File: src/rtl/trisc_datapath_if.sv
// -----------------------------------------------------------------------------
// trisc_datapath_if
// Bundles the TRISC datapath's control/program inputs and its status outputs.
//   S          : 12-bit control word from the controller
//   prog_en    : program mode (datapath registers hold, S ignored)
//   prog_we    : program-mode memory write strobe
//   prog_addr  : program-mode write address
//   prog_data  : program-mode write data
//   I3..I0     : opcode nibble (IR[7:4]) back to the controller
//   ac, pc     : accumulator and program counter
//   zero       : zero flag
// master = controller / loader side, slave = datapath side.
// -----------------------------------------------------------------------------
interface trisc_datapath_if #(
   parameter int AW = 4,
   parameter int DW = 8
);
   logic [11:0]   S;
   logic          prog_en;
   logic          prog_we;
   logic [AW-1:0] prog_addr;
   logic [DW-1:0] prog_data;
   logic          I3;
   logic          I2;
   logic          I1;
   logic          I0;
   logic [DW-1:0] ac;
   logic [AW-1:0] pc;
   logic          zero;

   modport master (
      output S, prog_en, prog_we, prog_addr, prog_data,
      input  I3, I2, I1, I0, ac, pc, zero
   );

   modport slave (
      input  S, prog_en, prog_we, prog_addr, prog_data,
      output I3, I2, I1, I0, ac, pc, zero
   );
endinterface

File: src/rtl/trisc_datapath.sv
// -----------------------------------------------------------------------------
// trisc_datapath
// TRISC processor datapath: PC, MAR, memory read-address register, 2^AW x DW
// memory, MDR, IR, AC and zero flag, all driven by the controller's 12-bit
// control word. A program-load port fills memory while the processor is idle.
// Ports:
//   Clock  : system clock, rising edge
//   Resetn : asynchronous active-low reset (memory contents are kept)
//   bus    : trisc_datapath_if.slave (S, prog_*, I3..I0, ac, pc, zero)
// -----------------------------------------------------------------------------
module trisc_datapath #(
   parameter int AW = 4,
   parameter int DW = 8
) (
   input  logic              Clock,
   input  logic              Resetn,
   trisc_datapath_if.slave   bus
);
   // Control word bit positions
   localparam int S_PC_CLR = 11;
   localparam int S_MAR_PC = 10;
   localparam int S_MEM_RD = 9;
   localparam int S_MDR_LD = 8;
   localparam int S_IR_LD  = 7;
   localparam int S_PC_INC = 6;
   localparam int S_AC_INC = 5;
   localparam int S_AC_CLR = 4;
   localparam int S_AC_LD  = 3;
   localparam int S_Z_LD   = 2;
   localparam int S_MEM_WR = 1;
   localparam int S_PC_JMP = 0;

   localparam int            DEPTH  = 2 ** AW;
   localparam logic [AW-1:0] PC_ONE = AW'(1);
   localparam logic [DW-1:0] AC_ONE = DW'(1);

   logic [AW-1:0] pc_q,  pc_d;
   logic [AW-1:0] mar_q, mar_d;
   logic [AW-1:0] ra_q,  ra_d;    // memory read-address register
   logic [DW-1:0] mdr_q, mdr_d;
   logic [DW-1:0] ir_q,  ir_d;
   logic [DW-1:0] ac_q,  ac_d;
   logic          zero_q, zero_d;

   logic [DW-1:0] mem_q [DEPTH];

   logic [11:0]   s;
   logic          run;

   // Program mode masks the whole control word, so every register holds and
   // a controller MEM_WR can never race a program write.
   assign run = ~bus.prog_en;
   assign s   = run ? bus.S : 12'h000;

   // --------------------------------------------------------------------------
   // Next-state logic
   // --------------------------------------------------------------------------
   always_comb begin
      pc_d   = pc_q;
      mar_d  = mar_q;
      ra_d   = ra_q;
      mdr_d  = mdr_q;
      ir_d   = ir_q;
      ac_d   = ac_q;
      zero_d = zero_q;

      // PC: clear beats jump beats increment
      if (s[S_PC_CLR])
         pc_d = '0;
      else if (s[S_PC_JMP])
         pc_d = ir_q[AW-1:0];
      else if (s[S_PC_INC])
         pc_d = pc_q + PC_ONE;

      // MAR: when fetch asserts IR_LD the operand address must win, so the
      // MDR operand field takes precedence over a simultaneous MAR_PC.
      if (s[S_IR_LD])
         mar_d = mdr_q[AW-1:0];
      else if (s[S_MAR_PC])
         mar_d = pc_q;

      if (s[S_MEM_RD])
         ra_d = mar_q;

      // Registered read port: the pre-edge array contents are sampled, which
      // gives read-old-data when MEM_WR hits the same address this edge.
      if (s[S_MDR_LD])
         mdr_d = mem_q[ra_q];

      if (s[S_IR_LD])
         ir_d = mdr_q;

      // AC: clear beats load beats increment
      if (s[S_AC_CLR])
         ac_d = '0;
      else if (s[S_AC_LD])
         ac_d = mdr_q;
      else if (s[S_AC_INC])
         ac_d = ac_q + AC_ONE;

      // Flag reflects the value AC takes on this same edge
      if (s[S_Z_LD])
         zero_d = (ac_d == '0);
   end

   // --------------------------------------------------------------------------
   // Register file
   // --------------------------------------------------------------------------
   always_ff @(posedge Clock or negedge Resetn) begin
      if (!Resetn) begin
         pc_q   <= '0;
         mar_q  <= '0;
         ra_q   <= '0;
         mdr_q  <= '0;
         ir_q   <= '0;
         ac_q   <= '0;
         zero_q <= 1'b0;
      end else begin
         pc_q   <= pc_d;
         mar_q  <= mar_d;
         ra_q   <= ra_d;
         mdr_q  <= mdr_d;
         ir_q   <= ir_d;
         ac_q   <= ac_d;
         zero_q <= zero_d;
      end
   end

   // --------------------------------------------------------------------------
   // Memory array: no reset so it maps onto RAM primitives and a loaded
   // program survives a processor reset.
   // --------------------------------------------------------------------------
   always_ff @(posedge Clock) begin
      if (bus.prog_en) begin
         if (bus.prog_we)
            mem_q[bus.prog_addr] <= bus.prog_data;
      end else if (bus.S[S_MEM_WR]) begin
         mem_q[mar_q] <= ac_q;
      end
   end

   // --------------------------------------------------------------------------
   // Outputs (all registered values)
   // --------------------------------------------------------------------------
   assign bus.I3   = ir_q[DW-1];
   assign bus.I2   = ir_q[DW-2];
   assign bus.I1   = ir_q[DW-3];
   assign bus.I0   = ir_q[DW-4];
   assign bus.ac   = ac_q;
   assign bus.pc   = pc_q;
   assign bus.zero = zero_q;

endmodule
File: src/flat_wrapper.sv
// flat-port wrapper written by rule: the top's interface ports become plain ports
module trisc_datapath_flat 
#(
   parameter int AW = 4,
   parameter int DW = 8
)
  (Clock, Resetn, bus_S, bus_prog_en, bus_prog_we, bus_prog_addr, bus_prog_data, bus_I3, bus_I2, bus_I1, bus_I0, bus_ac, bus_pc, bus_zero);
  trisc_datapath_if #(.AW(AW), .DW(DW)) bus_i ();
  input  logic Clock;
  input  logic Resetn;
  input wire logic [$bits(bus_i.S)-1:0] bus_S;
  input wire logic [$bits(bus_i.prog_en)-1:0] bus_prog_en;
  input wire logic [$bits(bus_i.prog_we)-1:0] bus_prog_we;
  input wire logic [$bits(bus_i.prog_addr)-1:0] bus_prog_addr;
  input wire logic [$bits(bus_i.prog_data)-1:0] bus_prog_data;
  output wire logic [$bits(bus_i.I3)-1:0] bus_I3;
  output wire logic [$bits(bus_i.I2)-1:0] bus_I2;
  output wire logic [$bits(bus_i.I1)-1:0] bus_I1;
  output wire logic [$bits(bus_i.I0)-1:0] bus_I0;
  output wire logic [$bits(bus_i.ac)-1:0] bus_ac;
  output wire logic [$bits(bus_i.pc)-1:0] bus_pc;
  output wire logic [$bits(bus_i.zero)-1:0] bus_zero;
  assign bus_i.S = bus_S;
  assign bus_i.prog_en = bus_prog_en;
  assign bus_i.prog_we = bus_prog_we;
  assign bus_i.prog_addr = bus_prog_addr;
  assign bus_i.prog_data = bus_prog_data;
  assign bus_I3 = bus_i.I3;
  assign bus_I2 = bus_i.I2;
  assign bus_I1 = bus_i.I1;
  assign bus_I0 = bus_i.I0;
  assign bus_ac = bus_i.ac;
  assign bus_pc = bus_i.pc;
  assign bus_zero = bus_i.zero;
  trisc_datapath #(.AW(AW), .DW(DW)) u_core (.Clock(Clock), .Resetn(Resetn), .bus(bus_i));
endmodule
File: config.mk
export PLATFORM = asap7
export DESIGN_NAME = trisc_datapath_flat
export DESIGN_NICKNAME = d
export VERILOG_FILES = /design/src/rtl/trisc_datapath_if.sv /design/src/rtl/trisc_datapath.sv /design/src/flat_wrapper.sv
export SDC_FILE = /design/constraint.sdc
export NUM_CORES = 1
export LEC_CHECK = 0
export ABC_CLOCK_PERIOD_IN_PS = 630
export BUFFER_PORTS_ARGS = -buffer_cell BUFx2_ASAP7_75t_R
export CORE_AREA = 1 1 16.1 16.3
export CORNER = BC
export DETAILED_ROUTE_END_ITERATION = 8
export DIE_AREA = 0 0 17.1 17.3
export PLACE_DENSITY_LB_ADDON = 0.08
export SYNTH_ARGS = -nofsm -noshare
export SYNTH_HDL_FRONTEND = slang
export SYNTH_SLANG_ARGS = --single-unit
File: constraint.sdc
# times in ps, capacitances in fF
create_clock -name Clock -period 630 [get_ports Clock]
set_clock_uncertainty 10 [all_clocks]
set_input_delay 31.5 -clock Clock [delete_from_list [all_inputs] [get_ports Clock]]
set_output_delay 31.5 -clock Clock [all_outputs]
set_load 2 [all_outputs]
Word level (Yosys, flattened, before mapping). Memories as Yosys holds them, arrays and structs flattened. A register that Yosys moved wholly into a read port is not among the register bits. Index checks and enable logic that the tools add are counted.

Flip-flop bits (word level): 29. Memory bits (writable): 128. Input bits: 28. Output and inout port bits: 17. Logic and storage cells: 32. Memories: 1.

Memory list: u_core.mem_q (words 16, width 8, read ports 1, clocked after memory_dff 1, write ports 1, line trisc_datapath.sv:45) `logic [DW-1:0] mem_q [DEPTH];`.

Add/subtract/negate cells: 2. Multiplexer cells: 18. Reduce and logical (&&, ||, !) cells: 5.

Operator list (count): 8-bit two-way mux (4); 4-bit two-way mux (6); 12-bit two-way mux (1); 8-bit by 1-bit adder with 8-bit output, second input constant (1); 8-bit zero test (1); 8-bit OR reduction (1); 1-bit two-way mux (7); 4-bit by 1-bit adder with 4-bit output, second input constant (1); 3-bit nonzero test (1); 2-bit nonzero test (1); 1-bit zero test (1).

Depth between registers and ports, before layout. Gate-level depths: netlist of run 1.

Word-level depth: 5. Depth in mapped cells: 9. Mapped depth without buffers: 6.

Least setup slack after synthesis of run 1. OpenSTA, ideal clock, no wires.

Path type: reg2reg. From: register u_core.ac_q[1] (netlist: u_core.bus.ac[1]). To: register u_core.zero_q (netlist: u_core.bus.zero). Arrival time: 208.4 ps. Required time: 615.1 ps. Slack: 406.7 ps. Stages on the path, launching flop included: 7. Clock period less this slack: 223.3 ps. Cells stage by stage: DFFASRHQNx1 OR4x1 OR4x2 OA211x2 OR3x1 OA211x2 AO31x2.

Word-level cells in the longest chain between the ends: 5.

Ends and longest elaborated chain: start: declaration (line trisc_datapath.sv:42) `logic [DW-1:0] ac_q, ac_d;`; start signal: assignment (line trisc_datapath.sv:116) `ac_q <= '0;`; start signal: assignment (line trisc_datapath.sv:124) `ac_q <= ac_d;`; 8-bit by 1-bit adder with 8-bit output (line trisc_datapath.sv:99) `ac_d = ac_q + AC_ONE;`; 8-bit two-way mux * (line trisc_datapath.sv:98) `else if (s[S_AC_INC])`; 8-bit two-way mux * (line trisc_datapath.sv:96) `else if (s[S_AC_LD])`; 8-bit two-way mux * (line trisc_datapath.sv:94) `if (s[S_AC_CLR])`; 8-bit zero test * (line trisc_datapath.sv:103) `zero_d = (ac_d == '0);`; end signal: assignment (line trisc_datapath.sv:125) `zero_q <= zero_d;`; end: declaration (line trisc_datapath.sv:43) `logic zero_q, zero_d;`.

Mark *: on every way between the ends. The rest lies on a longest branch, timed or not. A chain may end at the register's enable or synchronous reset.

==> impl_summary.txt, run 1 <==
----------------------------------------------------
[Die]
  Height of the die ... around 17 um
  Starting density of the core ... 53.6%
  Die Footprint ... 296 um2
  Width of the die ... ~17 um
  Total core area ... 228 um2
  Cell row count ... 56
  IO Count ... 45

[Min path]
  Critical hold path startpoint ... bus_S[10]
  Worst hold path stage count ... 5
  Hold worst-path end ... u_core.mar_q[2]
  Path type of the worst min-delay path ... primary input to register

[Global routing]
  Largest net degree at the start of global routing ... 56
  Global-route wire length before repair ... between 3000 and 4000 um
  Global-route usage over all layers ... about a tenth
  Via count of the first global-routing pass ... a little over 7k
  Total congestion overflow after global routing ... 0

[Route]
  M4 wire length ... 184 um
  Iteration-0 DRC count of the detailed router ... roughly 170
  Wirelength, routed ... 2510 um
  M2 Routed Length ... approximately 1100 um
  Post-DR vias/cell ... 7.32
  Vias ... 8501
  Count of unresolved DRC violations after routing ... 0
  Detailed-routed wire length on M3 ... between 1000 and 1500 um
  Antenna Violating Nets Remaining ... 0
  Detailed-router iteration count before antenna repair ... 4
  Per-cell routed wire length ... roughly 2.2 um

[Timing]
  Max Clock Freq ... 2.65 GHz
  Crit path time final ... ~380 ps
  Final period util ... 59.9%
  Setup total negative slack ... 0 ps
  Worst Max-Slew Pin Slew ... between 200 and 250 ps
  Final-report setup violation count ... 0
  Number of failing hold endpoints at the final stage ... 0
  Max-Slew Margin vs Limit ... 23.1%
  RSZ-0062 raised after global routing ... no
  Count of final max-slew check failures ... 0

[Run status]
  Run status ... finished, final reports clean

[Run]
  Max-capacitance violation count ... 0

[Power]
  Power, Total ... between 1.5 and 2 mW
  Proportion of power drawn by combinational gates ... 34.4%
  Total internal power ... roughly 1.4 mW
  Reported net switching power ... ~0.57 mW
  Portion of total power attributed to the clock network ... 22.7%
  Lkg Pwr ... between 70 and 80 nW
  IR Drop Worst-Case VDD ... roughly 3.5 mV
  Sequential Power Share ... a little over two fifths
  Pwr dens ... between 10000 and 15000 mW/mm2
  Switch share ... 29.7%

[Worst setup path]
  Max stage delay cell, worst path ... DFFASRHQNx1_ASAP7_75t_R
  Reg2reg setup slack ... roughly 250 ps
  Cells along the critical path ... INVx1 -> OA211x2 -> OR3x1 -> AND3x1 -> AO21x1 -> OA21x2
  Crit path buffers/inverters ... 1
  Data arrival, critical path ... about 420 ps
  Worst Setup End Kind ... register
  Worst reg2reg startpoint ... u_core.ra_q[1]
  Cell type group with the largest total delay on the critical path ... flip-flops
  Delay contributed by the slowest stage of the critical path ... between 100 and 150 ps
  Category of the critical setup timing path ... register to register
  Max Fanout on Critical Path ... 33
  Length in cells of the worst reg-to-reg path ... 6
  Required time of the critical path ... ~680 ps
  Startpoint class of the critical path ... register
  Reg-to-Reg End ... u_core.mdr_q[3]

[Final layout]
  Syn-to-layout area delta ... 10.1%
  Most common library cell in the layout ignoring fill and taps ... NAND2x1_ASAP7_75t_R
  Share of layout cells above drive strength 1 ... roughly 31%
  Total Nets Final ... 1066
  # fillers ... 1290
  Number of antenna diodes ... 0
  Final Core Density ... just under 60%
  Highest-count cells in the layout ignoring fill and taps ... NAND2x1_ASAP7_75t_R (138), AO21x1_ASAP7_75t_R (132), DFFHQNx1_ASAP7_75t_R (128)
  Post-route non-filler standard cell count ... 1162

[Synthesis]
  Yosys warning count ... 1
  Post-synth top area share ... about 31%
  Summed instance area of the synthesized netlist ... approximately 120 um2
  Top cells by area in the synthesized netlist ... DFFHQNx1_ASAP7_75t_R (31%), DFFASRHQNx1_ASAP7_75t_R (11%), OA21x2_ASAP7_75t_R (10%), NAND2x1_ASAP7_75t_R (9.9%), AO21x1_ASAP7_75t_R (9.5%)
  Post-synth cell types ... 34
  Number of synthesized register bits ... between 150 and 200
  Sequential-to-total area share from yosys stat ... approximately 42%
  Instance count of the mapped netlist ... around 980
  Post-synthesis cell type with the largest combined area ... DFFHQNx1_ASAP7_75t_R
  Post-Syn Area per Cell ... approximately 0.13 um2

[Placement]
  Placed Instances ... 1104
  Detailed Place HPWL ... 1640 um
  GP Congestion ... roughly 0.55
  Number of buffer cells added on primary ports ... 44

[Clocking]
  Number of gates given a new drive strength after cts ... 0
  Clock root buffer master ... BUFx4_ASAP7_75t_R
  Clock latency reported for the late side of the worst-skew pair ... 65 ps
  # H-tree levels ... 4
  Post-CTS Setup Inserts ... 0
  Register clock-pin slew on the reported worst setup and hold paths ... roughly 13 ps
  Count of hold buffers inserted by post-cts repair ... 26
  Total CTS buffers ... 17
  CTS tree ... done
  Buffers from clock root to sink, at most ... 2
  TritonCTS Sinks ... approximately 170

----------------------------------------------------
synthesized netlist by cell type:
cell type                number
TIEHIx1_ASAP7_75t_R           1
BUFx6f_ASAP7_75t_R            3
BUFx2_ASAP7_75t_R            51
DFFHQNx1_ASAP7_75t_R        128
AND2x2_ASAP7_75t_R           14
OA211x2_ASAP7_75t_R          61
AO22x1_ASAP7_75t_R            2
XNOR2x2_ASAP7_75t_R           1
AOI21x1_ASAP7_75t_R           1
OR2x2_ASAP7_75t_R             1
OAI22x1_ASAP7_75t_R           4
BUFx4f_ASAP7_75t_R            1
OR4x2_ASAP7_75t_R             1
OA31x2_ASAP7_75t_R            1
BUFx3_ASAP7_75t_R            10
INVx1_ASAP7_75t_R           126
AND2x4_ASAP7_75t_R            5
OA21x2_ASAP7_75t_R          125
AO31x2_ASAP7_75t_R            1
AO32x1_ASAP7_75t_R            9
NOR2x1_ASAP7_75t_R           55
AND3x1_ASAP7_75t_R           17
OR3x1_ASAP7_75t_R            26
OR4x1_ASAP7_75t_R             4
NOR3x1_ASAP7_75t_R            4
AO21x1_ASAP7_75t_R          132
NAND2x2_ASAP7_75t_R           4
DFFASRHQNx1_ASAP7_75t_R      37
OAI21x1_ASAP7_75t_R           1
AND4x1_ASAP7_75t_R            4
OA22x2_ASAP7_75t_R            5
AOI211x1_ASAP7_75t_R          1
NAND2x1_ASAP7_75t_R         138
AO221x1_ASAP7_75t_R           1
area by class of cell:
class	instances	area [um2]	share of cell area, %
repair buffers	73	5.47	4.07
well taps	112	3.27	2.43
clock buffers	24	5.79	4.31
inverters	126	5.51	4.10
multi-input cells	618	60.1	44.7
flip-flops and latches	165	51.4	38.2
tie cells	37	1.62	1.20
clock inverters	7	1.34	0.998
through the flow:
step,area (um2),worst slack [ps],hold WS [ps]
floorplan,124,407,4.60
global placement,125,237,31.2
detailed placement,125,240,31.1
CTS,134,256,1.03
global route,134,236,1.60
finish,134,253,3.20
state kept, by name, summed over array words and instances (netlist names):
signal,cells
u_core.ir_q,8
u_core.mdr_q,8
u_core.ra_q,4
u_core.bus.ac,8
u_core.mar_q,4
u_core.bus.pc,4
u_core.bus.zero,1
u_core.mem_q,128
logic make-up (layout without fill, tap and decap cells):
kind of cell           count (synthesis)  count (layout)  synth area share [%]
flip-flops                           165             165                  42.1
AND/OR/NAND/NOR                      273             273                  20.3
AO/OA/AOI/OAI                        344             344                  28.7
other                                  1              37                0.0358
XOR/XNOR                               1               1                 0.131
buffers and inverters                191             230                  8.73
worst max path at each step:
| stage | start | endpoint | slack [ps] | cells past startpoint |
|---|---|---|---|---|
| global route | u_core.ra_q[1] | u_core.mdr_q[3] | 236 | 6 |
| floorplan | u_core.bus.ac[1] | u_core.bus.zero | 407 | 6 |
| CTS | u_core.ra_q[1] | u_core.mdr_q[3] | 256 | 6 |
| finish | u_core.ra_q[1] | u_core.mdr_q[3] | 253 | 6 |
| global placement | bus_prog_en | u_core.mem_q[6][6] | 237 | 6 |
| detailed placement | bus_prog_en | u_core.mem_q[6][3] | 240 | 7 |
routing by layer:
layer,global-route usage (%),vias up,share of wire (%)
M5,1.76,0,1.1
M4,2.15,34,7.3
M1,-,3336,-
M3,20.4,410,49
M6,0,0,0
M7,0,-,0
M2,25.7,4721,43
power groups by stage:
stage	clock network (mW)	logic, mW	registers (mW)
2_1_floorplan	0	0.612	0.815
3_3_place_gp	0	0.653	0.843
6_report	0.439	0.666	0.829
3_5_place_dp	0	0.657	0.841
4_1_cts	0.441	0.665	0.830
5_1_grt	0.453	0.698	0.839
tightest hold or removal path, stage by stage:
cell	delay (ps)
BUFx2_ASAP7_75t_R	10
BUFx2_ASAP7_75t_R	13
NAND2x1_ASAP7_75t_R	12
OA22x2_ASAP7_75t_R	16
OAI22x1_ASAP7_75t_R	6
No activity file was read; power rests on OpenSTA's default activity.
==> inputs of run 2 (changes only) <==
--- a/config.mk
+++ b/config.mk
@@ -5,12 +5,13 @@
 export SDC_FILE = /design/constraint.sdc
 export NUM_CORES = 1
 export LEC_CHECK = 0
-export ABC_CLOCK_PERIOD_IN_PS = 630
+export ABC_AREA = 1
+export ABC_CLOCK_PERIOD_IN_PS = 350
 export BUFFER_PORTS_ARGS = -buffer_cell BUFx2_ASAP7_75t_R
-export CORE_AREA = 1 1 16.1 16.3
+export CORE_AREA = 1 1 16 16.2
 export CORNER = BC
 export DETAILED_ROUTE_END_ITERATION = 8
-export DIE_AREA = 0 0 17.1 17.3
+export DIE_AREA = 0 0 17 17.2
 export PLACE_DENSITY_LB_ADDON = 0.08
 export SYNTH_ARGS = -nofsm -noshare
 export SYNTH_HDL_FRONTEND = slang
==> constraint.sdc (replaced) <==
# times in ps, capacitances in fF
create_clock -name Clock -period 350 [get_ports Clock]
set_clock_uncertainty 10 [all_clocks]
set_input_delay 17.5 -clock Clock [delete_from_list [all_inputs] [get_ports Clock]]
set_output_delay 17.5 -clock Clock [all_outputs]
set_load 2 [all_outputs]
==> run 2 against run 1 <==
  * Clock power rose by 46%
  * Sequential cell count is the same
  * Final cell count down 1.5%
  * Cell area rose by 0.48%
  * Global-route usage is 0.58 points higher
  * Critical path type unchanged
  * Register-to-register slack lost 160 ps
==> impl_summary.txt, run 2 <==
----------------------------------------------------
[Run status]
  Run status ... finished, final reports clean

[Timing]
  Worst Max-Slew Pin Slew ... 155 ps (-90.7 ps)
  Max-Slew Margin vs Limit ... 51.5% (+28 points)
  Crit path time final ... 254 ps (-123 ps)
  RSZ-0062 raised after global routing ... no
  Count of final max-slew check failures ... 0 (unchanged)
  Final period util ... 72.7% (+13 points)
  Number of failing hold endpoints at the final stage ... 0 (unchanged)
  Final-report setup violation count ... 0 (unchanged)
  Max Clock Freq ... 3.93 GHz (+48%)
  Setup total negative slack ... 0 ps (unchanged)

[Die]
  Width of the die ... 17 um (-0.58%)
  Die Footprint ... 292 um2 (-1.2%)
  IO Count ... 45 (unchanged)
  Starting density of the core ... 53.8% (+0.18 points)
  Total core area ... 226 um2 (-0.72%)
  Height of the die ... 17.2 um (-0.58%)
  Cell row count ... 56 (unchanged)

[Clocking]
  Clock root buffer master ... BUFx4_ASAP7_75t_R
  Clock latency reported for the late side of the worst-skew pair ... 64 ps (about the same)
  Total CTS buffers ... 17 (unchanged)
  TritonCTS Sinks ... 165 (unchanged)
  Buffers from clock root to sink, at most ... 2 (unchanged)
  Post-CTS Setup Inserts ... 0 (unchanged)
  # H-tree levels ... 4 (unchanged)
  CTS tree ... done
  Register clock-pin slew on the reported worst setup and hold paths ... 14 ps (about the same)
  Number of gates given a new drive strength after cts ... 0 (unchanged)

[Route]
  Per-cell routed wire length ... 2.25 um (+4.1%)
  Iteration-0 DRC count of the detailed router ... 204 (+17%)
  Antenna Violating Nets Remaining ... 0 (unchanged)
  Post-DR vias/cell ... 7.38 (+0.81%)
  Count of unresolved DRC violations after routing ... 0 (unchanged)
  Wirelength, routed ... 2570 um (+2.5%)
  Detailed-router iteration count before antenna repair ... 4 (unchanged)
  Vias ... 8437 (-0.75%)

[Synthesis]
  Number of synthesized register bits ... 165 (unchanged)
  Post-synthesis cell type with the largest combined area ... DFFHQNx1_ASAP7_75t_R
  Post-synth cell types ... 29 (-15%)
  Post-synth top area share ... 30.7% (+0.12 points)
  Top cells by area in the synthesized netlist ... DFFHQNx1_ASAP7_75t_R (31%), AO21x1_ASAP7_75t_R (16%), DFFASRHQNx1_ASAP7_75t_R (12%), OAI21x1_ASAP7_75t_R (9.3%), AOI21x1_ASAP7_75t_R (6.4%)
  Most common cell in the netlist ... AO21x1_ASAP7_75t_R
  Sequential-to-total area share from yosys stat ... 42.2% (+0.16 points)
  Fraction of registers with async set/reset ... 22.4% (unchanged)
  Yosys warning count ... 1 (unchanged)
  Most used standard cells in the synthesized netlist ... AO21x1_ASAP7_75t_R (217), DFFHQNx1_ASAP7_75t_R (128), OAI21x1_ASAP7_75t_R (97)
  Summed instance area of the synthesized netlist ... 122 um2 (-0.38%)
  Instance count of the mapped netlist ... 927 (-4.9%)
  Most used flip-flop cell after synthesis ... DFFHQNx1_ASAP7_75t_R
  Post-Syn Area per Cell ... 0.131 um2 (+4.8%)

[Worst setup path]
  Dominant cell type by count on the critical path ... NAND2x1_ASAP7_75t_R
  Length in cells of the worst reg-to-reg path ... 7 (+1)
  Data arrival, critical path ... 292 ps (-133 ps)
  Reg-to-Reg End ... u_core.mem_q[0][1]
  Category of the critical setup timing path ... register to register
  Startpoint class of the critical path ... register
  Required time of the critical path ... 388 ps (-290 ps)
  Max Fanout on Critical Path ... 18 (-45%)
  Worst reg2reg startpoint ... u_core.mar_q[2]
  Reg2reg setup slack ... 96 ps (-157 ps)
  Delay contributed by the slowest stage of the critical path ... 59 ps (-48 ps)
  Worst Setup End Kind ... register
  Cells along the critical path ... INVx1 -> AND3x1 -> AO21x1 -> NOR2x2 -> NAND2x1 -> NAND2x1 -> OAI21x1
  Critical Path Sink ... u_core.mem_q[0][1]
  Startpoint of the worst setup timing path ... u_core.mar_q[2]
  Max stage delay cell, worst path ... NAND2x1_ASAP7_75t_R

[Final layout]
  Number of antenna diodes ... 0 (unchanged)
  Share of layout cells above drive strength 1 ... 18.7% (-12 points)
  Largest register by flop count ... u_core.mem_q
  Total Nets Final ... 1047 (-1.8%)
  Largest register FFs ... 128 (unchanged)
  Most common library cell in the layout ignoring fill and taps ... AO21x1_ASAP7_75t_R
  Final Core Density ... 59.7% (+0.71 points)
  Highest-count cells in the layout ignoring fill and taps ... AO21x1_ASAP7_75t_R (217), DFFHQNx1_ASAP7_75t_R (128), OAI21x1_ASAP7_75t_R (97)
  Syn-to-layout area delta ... 11.0%

[Global routing]
  Largest net degree at the start of global routing ... 53 (-5.4%)
  Global-route usage over all layers ... 10.8% (+0.58 points)
  Total congestion overflow after global routing ... 0 (unchanged)
  Via count of the first global-routing pass ... 7597 (+4.9%)
  Global-route wire length before repair ... 3990 um (+3.1%)

[Power]
  Portion of total power attributed to the clock network ... 20.5% (-2.2 points)
  Switch share ... 34.9% (+5.3 points)
  Proportion of power drawn by combinational gates ... 35.5% (+1.1 points)
  Lkg Pwr ... 70.3 nW (-6.8%)
  Total internal power ... 2.03 mW (+49%)
  Sequential Power Share ... 43.9% (+1.0 points)
  IR Drop Worst-Case VDD ... 5.92 mV (+71%)
  Reported net switching power ... 1.09 mW (+90%)
  Pwr dens ... 23100 mW/mm2 (+61%)

[Placement]
  Detailed Place HPWL ... 1750 um (+6.8%)
  Number of buffer cells added on primary ports ... 44 (unchanged)
  GP Congestion ... 0.586 (+7.2%)

[Min path]
  Path type of the worst min-delay path ... primary input to register

[Run]
  Max-capacitance violation count ... 0 (unchanged)

----------------------------------------------------
==> run 2: cell count changes after synthesis, sizes merged, moves of 5 or more <==
cell   delta
OA22      -5
OA21    -112
OR4       -5
AND3     +41
OA211    -61
AO21     +86
AO32      -6
OR3      -26
OAI21    +96
NOR2     +12
AOI21    +66
INV      -54
AND2      +8
NAND2    -82
==> run 2: worst min path at each step <==
stage	cells past startpoint	end	slack, ps	start
final	4	u_core.ir_q[3]	2	bus_S[7]
after CTS	4	u_core.ir_q[3]	0.8	bus_S[7]
after detailed placement	1	u_core.mem_q[11][4]	25	u_core.mem_q[11][4]
after global placement	1	u_core.mem_q[11][4]	25	u_core.mem_q[11][4]
after floorplan	0	u_core.bus.ac[0]	-9	Resetn
after global routing	4	u_core.ir_q[3]	1	bus_S[7]
==> run 2: kinds of logic (layout without fill, tap and decap cells) <==
family	after synthesis	in the layout	share of synthesized area [%]
buffers and inverters	134	203	6.83
AOI/OAI and AO/OA	409	409	34.1
xor gates and xnor gates	4	4	0.527
DFF	165	165	42.2
other	1	37	0.0360
and+or+nand+nor	214	214	16.3
==> run 2: per-layer routing <==
layer	GRT usage, %	wire (um)	part of all wire [%]
M5	1.76	31	1.2
M7	0	0	0
M6	0	0	0
M2	26.6	1060	41
M4	2.03	174	6.8
M3	22.3	1300	51
==> run 2: cell type report <==
| cell class | count | area [um2] |
|---|---|---|
| Clock buffer | 19 | 3.72 |
| Clock inverter | 13 | 2.42 |
| Fill cell | 1234 | 91.1 |
| Inverter | 72 | 3.28 |
| Multi-Input combinational cell | 627 | 61.9 |
| Sequential cell | 165 | 51.4 |
| Tap cell | 112 | 3.27 |
| Tie cell | 37 | 1.62 |
| Timing Repair Buffer | 99 | 7.45 |
==> run 2: what timing repair did <==
action,in CTS,in global routing
endpoints found under the hold margin,72,0
setup endpoints to repair,0,0
hold buffers,39,0
==> run 2: power groups by stage <==
stage,Clock (mW),Combinational (mW),Sequential [mW]
4_1_cts,0.647,1.11,1.37
5_1_grt,0.664,1.16,1.39
6_report,0.641,1.11,1.37
2_1_floorplan,0,0.978,1.37
3_3_place_gp,0,1.09,1.39
3_5_place_dp,0,1.09,1.40
==> run 2: stage by stage <==
step                      cell area, um2  total power [mW]  std cells  hold WS, ps  setup slack (ps)
after floorplan                      123              2.35        963        -9.40               147
after global placement               126              2.49       1073         25.1              77.6
after detailed placement             126              2.49       1073         25.5              74.9
after CTS                            135              3.13       1144        0.785              98.3
after global routing                 135              3.22       1144         1.18              85.7
final                                135              3.12       1144         2.32              95.7
==> run 2: worst max-delay path: cells and delay by family (launching register included) <==
family          cells  cell delay [ps]
simple gates        4              129
flops               1               46
compound gates      2               35
buf+inv             1               13
==> inputs of run 3 (changes only) <==
--- a/config.mk
+++ b/config.mk
@@ -5,13 +5,13 @@
 export SDC_FILE = /design/constraint.sdc
 export NUM_CORES = 1
 export LEC_CHECK = 0
-export ABC_AREA = 1
-export ABC_CLOCK_PERIOD_IN_PS = 350
+export ABC_AREA = 0
+export ABC_CLOCK_PERIOD_IN_PS = 210
 export BUFFER_PORTS_ARGS = -buffer_cell BUFx2_ASAP7_75t_R
-export CORE_AREA = 1 1 16 16.2
+export CORE_AREA = 1 1 16.1 16.3
 export CORNER = BC
 export DETAILED_ROUTE_END_ITERATION = 8
-export DIE_AREA = 0 0 17 17.2
+export DIE_AREA = 0 0 17.1 17.3
 export PLACE_DENSITY_LB_ADDON = 0.08
 export SYNTH_ARGS = -nofsm -noshare
 export SYNTH_HDL_FRONTEND = slang
==> constraint.sdc (replaced) <==
# times in ps, capacitances in fF
create_clock -name Clock -period 210 [get_ports Clock]
set_clock_uncertainty 10 [all_clocks]
set_input_delay 10.5 -clock Clock [delete_from_list [all_inputs] [get_ports Clock]]
set_output_delay 10.5 -clock Clock [all_outputs]
set_load 2 [all_outputs]
==> run 3 against run 2 <==
  * The flow now finishes with violations (setup timing)
  * First-iteration DRC count fell by 23%
  * Via count up 6.1%
  * Critical path depth stayed put
  * Sequential power increased by 78%
  * Non-clock buffer count rose by 85
  * Die area is 1.2% higher
  * Critical path type unchanged
  * Sequential cell count unchanged
  * Power is 85% higher
  * Setup slack worse by 98 ps
  * Fmax is 20% higher
==> impl_summary.txt, run 3 (synthesis gave the netlist of run 1 again) <==
----------------------------------------------------
[Final layout]
  Largest register FFs ... 128 (unchanged)
  Total Nets Final ... 1177 (+12%)
  # fillers ... 1254 (+1.6%)
  Syn-to-layout area delta ... 18.0%
  Highest-count cells in the layout ignoring fill and taps ... NAND2x1_ASAP7_75t_R (137), AO21x1_ASAP7_75t_R (131), DFFHQNx1_ASAP7_75t_R (128)
  Final Core Density ... 63.3% (+3.6 points)
  Post-route non-filler standard cell count ... 1274 (+11%)
  Share of layout cells above drive strength 1 ... 37.6% (+19 points)
  Final cell area excluding filler cells ... 144 um2 (+6.7%)
  Most common library cell in the layout ignoring fill and taps ... NAND2x1_ASAP7_75t_R
  Number of antenna diodes ... 0 (unchanged)
  Largest register by flop count ... u_core.mem_q

[Timing]
  Setup WS post-layout ... -2.38 ps (-98.1 ps)
  Number of failing hold endpoints at the final stage ... 0 (unchanged)
  Max-Slew Margin vs Limit ... 55.9% (+4.4 points)
  Max Clock Freq ... 4.71 GHz (+20%)
  Count of final max-slew check failures ... 0 (unchanged)
  Crit path time final ... 212 ps (-41.9 ps)
  RSZ-0062 raised after global routing ... yes
  Final-report setup violation count ... 5 (+5)
  Final period util ... 101% (+28 points)
  Setup total negative slack ... -5.77 ps (-5.77 ps)
  Worst Max-Slew Pin Slew ... 141 ps (-14.2 ps)
  Worst hold-check slack ... 0.484 ps (-1.84 ps)

[Placement]
  Number of buffer cells added on primary ports ... 44 (unchanged)
  Detailed Place HPWL ... 1740 um (-0.43%)
  Pre-CTS WS ... -0.727 ps (-75.6 ps)
  Placed Instances ... 1167 (+8.8%)
  Area of placed instances ... 132 um2 (+5.0%)
  GP Congestion ... 0.554 (-5.6%)

[Run]
  Max-capacitance violation count ... 0 (unchanged)

[Worst setup path]
  Startpoint class of the critical path ... register
  Cells along the critical path ... INVx1 -> BUFx3 -> OA211x2 -> OA21x2 -> AO21x1 -> AO21x1 -> OA21x2
  Reg-to-Reg End ... u_core.mdr_q[3]
  Cell type group with the largest total delay on the critical path ... compound AO/OA/AOI/OAI gates
  Startpoint of the worst setup timing path ... u_core.ra_q[1]
  Reg2reg setup slack ... -2 ps (-98 ps)
  Max stage delay cell, worst path ... DFFASRHQNx1_ASAP7_75t_R
  Crit path buffers/inverters ... 2 (+1)
  Required time of the critical path ... 257 ps (-131 ps)
  Length in cells of the worst reg-to-reg path ... 7 (unchanged)
  Category of the critical setup timing path ... register to register
  Delay contributed by the slowest stage of the critical path ... 51 ps (-8 ps)
  Worst Setup End Kind ... register
  Worst reg2reg startpoint ... u_core.ra_q[1]
  Data arrival, critical path ... 259 ps (-33 ps)
  Max Fanout on Critical Path ... 16 (-2)

[Route]
  Count of unresolved DRC violations after routing ... 0 (unchanged)
  Iteration-0 DRC count of the detailed router ... 158 (-23%)
  Wirelength, routed ... 2580 um (+0.39%)
  Vias ... 8949 (+6.1%)
  Post-DR vias/cell ... 7.02 (-4.8%)
  Per-cell routed wire length ... 2.03 um (-9.9%)
  Antenna Violating Nets Remaining ... 0 (unchanged)
  Detailed-router iteration count before antenna repair ... 4 (unchanged)

[Power]
  IR Drop Worst-Case VDD ... 10.5 mV (+77%)
  Power, Total ... 5.78 mW (+85%)
  Pwr dens ... 40100 mW/mm2 (+73%)
  Lkg Pwr ... 84.8 nW (+21%)

[Die]
  Die Footprint ... 296 um2 (+1.2%)
  IO Count ... 45 (unchanged)
  Height of the die ... 17.3 um (+0.58%)
  Cell row count ... 56 (unchanged)
  Width of the die ... 17.1 um (+0.59%)
  Total core area ... 228 um2 (+0.72%)
  Starting density of the core ... 53.6% (-0.18 points)

[Clocking]
  Register clock-pin slew on the reported worst setup and hold paths ... 14 ps (about the same)
  Clock latency reported for the late side of the worst-skew pair ... 64 ps (about the same)
  TritonCTS Sinks ... 165 (unchanged)
  CTS tree ... done
  Buffers from clock root to sink, at most ... 2 (unchanged)
  Total CTS buffers ... 17 (unchanged)
  Clock root buffer master ... BUFx4_ASAP7_75t_R
  # H-tree levels ... 4 (unchanged)

[Min path]
  Path type of the worst min-delay path ... primary input to async pin

[Global routing]
  Via count of the first global-routing pass ... 7825 (+3.0%)
  Global-route wire length before repair ... 4040 um (+1.2%)
  Global-route usage over all layers ... 10.6% (-0.25 points)
  Largest net degree at the start of global routing ... 38 (-28%)
  Total congestion overflow after global routing ... 0 (unchanged)

[Run status]
  Run status ... finished, violations left
  Violations in the final reports ... setup timing

----------------------------------------------------
[run 3: worst max-delay path by stage]
stage               cells after the start               to
floorplan                               6  u_core.bus.zero
global placement                        6  u_core.bus.zero
detailed placement                      6  u_core.bus.zero
CTS                                     8  u_core.mdr_q[5]
global route                            8  u_core.mdr_q[5]
finish                                  7  u_core.mdr_q[3]
[run 3: area by class of cell]
class / instances / area, um2 / share of cell area, %
clock buffers: 22 / 4.55 / 3.16
clock inverters: 10 / 1.24 / 0.860
inverters: 126 / 5.51 / 3.82
multi-input cells: 618 / 60.1 / 41.7
flip-flops and latches: 165 / 51.4 / 35.6
well taps: 112 / 3.27 / 2.27
tie cells: 37 / 1.62 / 1.12
repair buffers: 184 / 16.4 / 11.4
[run 3: power by group]
| group | switching (mW) | leakage, nW | internal, mW |
|---|---|---|---|
| Combinational | 0.912 | 56.1 | 1.28 |
| Clock | 0.509 | 5.15 | 0.641 |
| Sequential | 0.342 | 23.5 | 2.09 |
[run 3: worst register-to-register path, stage by stage (launching register included)]
cell and delay (ps):
DFFASRHQNx1_ASAP7_75t_R 51, INVx1_ASAP7_75t_R 15, BUFx3_ASAP7_75t_R 24, OA211x2_ASAP7_75t_R 36, OA21x2_ASAP7_75t_R 19, AO21x1_ASAP7_75t_R 18
AO21x1_ASAP7_75t_R 17, OA21x2_ASAP7_75t_R 18
[run 3: repair_timing]
item / 4_1_cts / 5_1_grt
hold buffers: 72 / 0
setup buffers: 1 / 2
setup endpoints to repair: 4 / 12
gates resized for setup: 0 / 5
pin swaps: 3 / 1
hold endpoints to repair: 174 / 0
[run 3: metal layers]
layer	wire [um]	share of wire (%)	up-vias	GRT usage [%]
M1	-	-	3559	-
M2	1100	43	4922	26.6
M3	1230	48	440	21.0
M4	215	8.3	28	1.94
M5	39	1.5	0	2.06
M6	0	0	0	0
M7	0	0	-	0
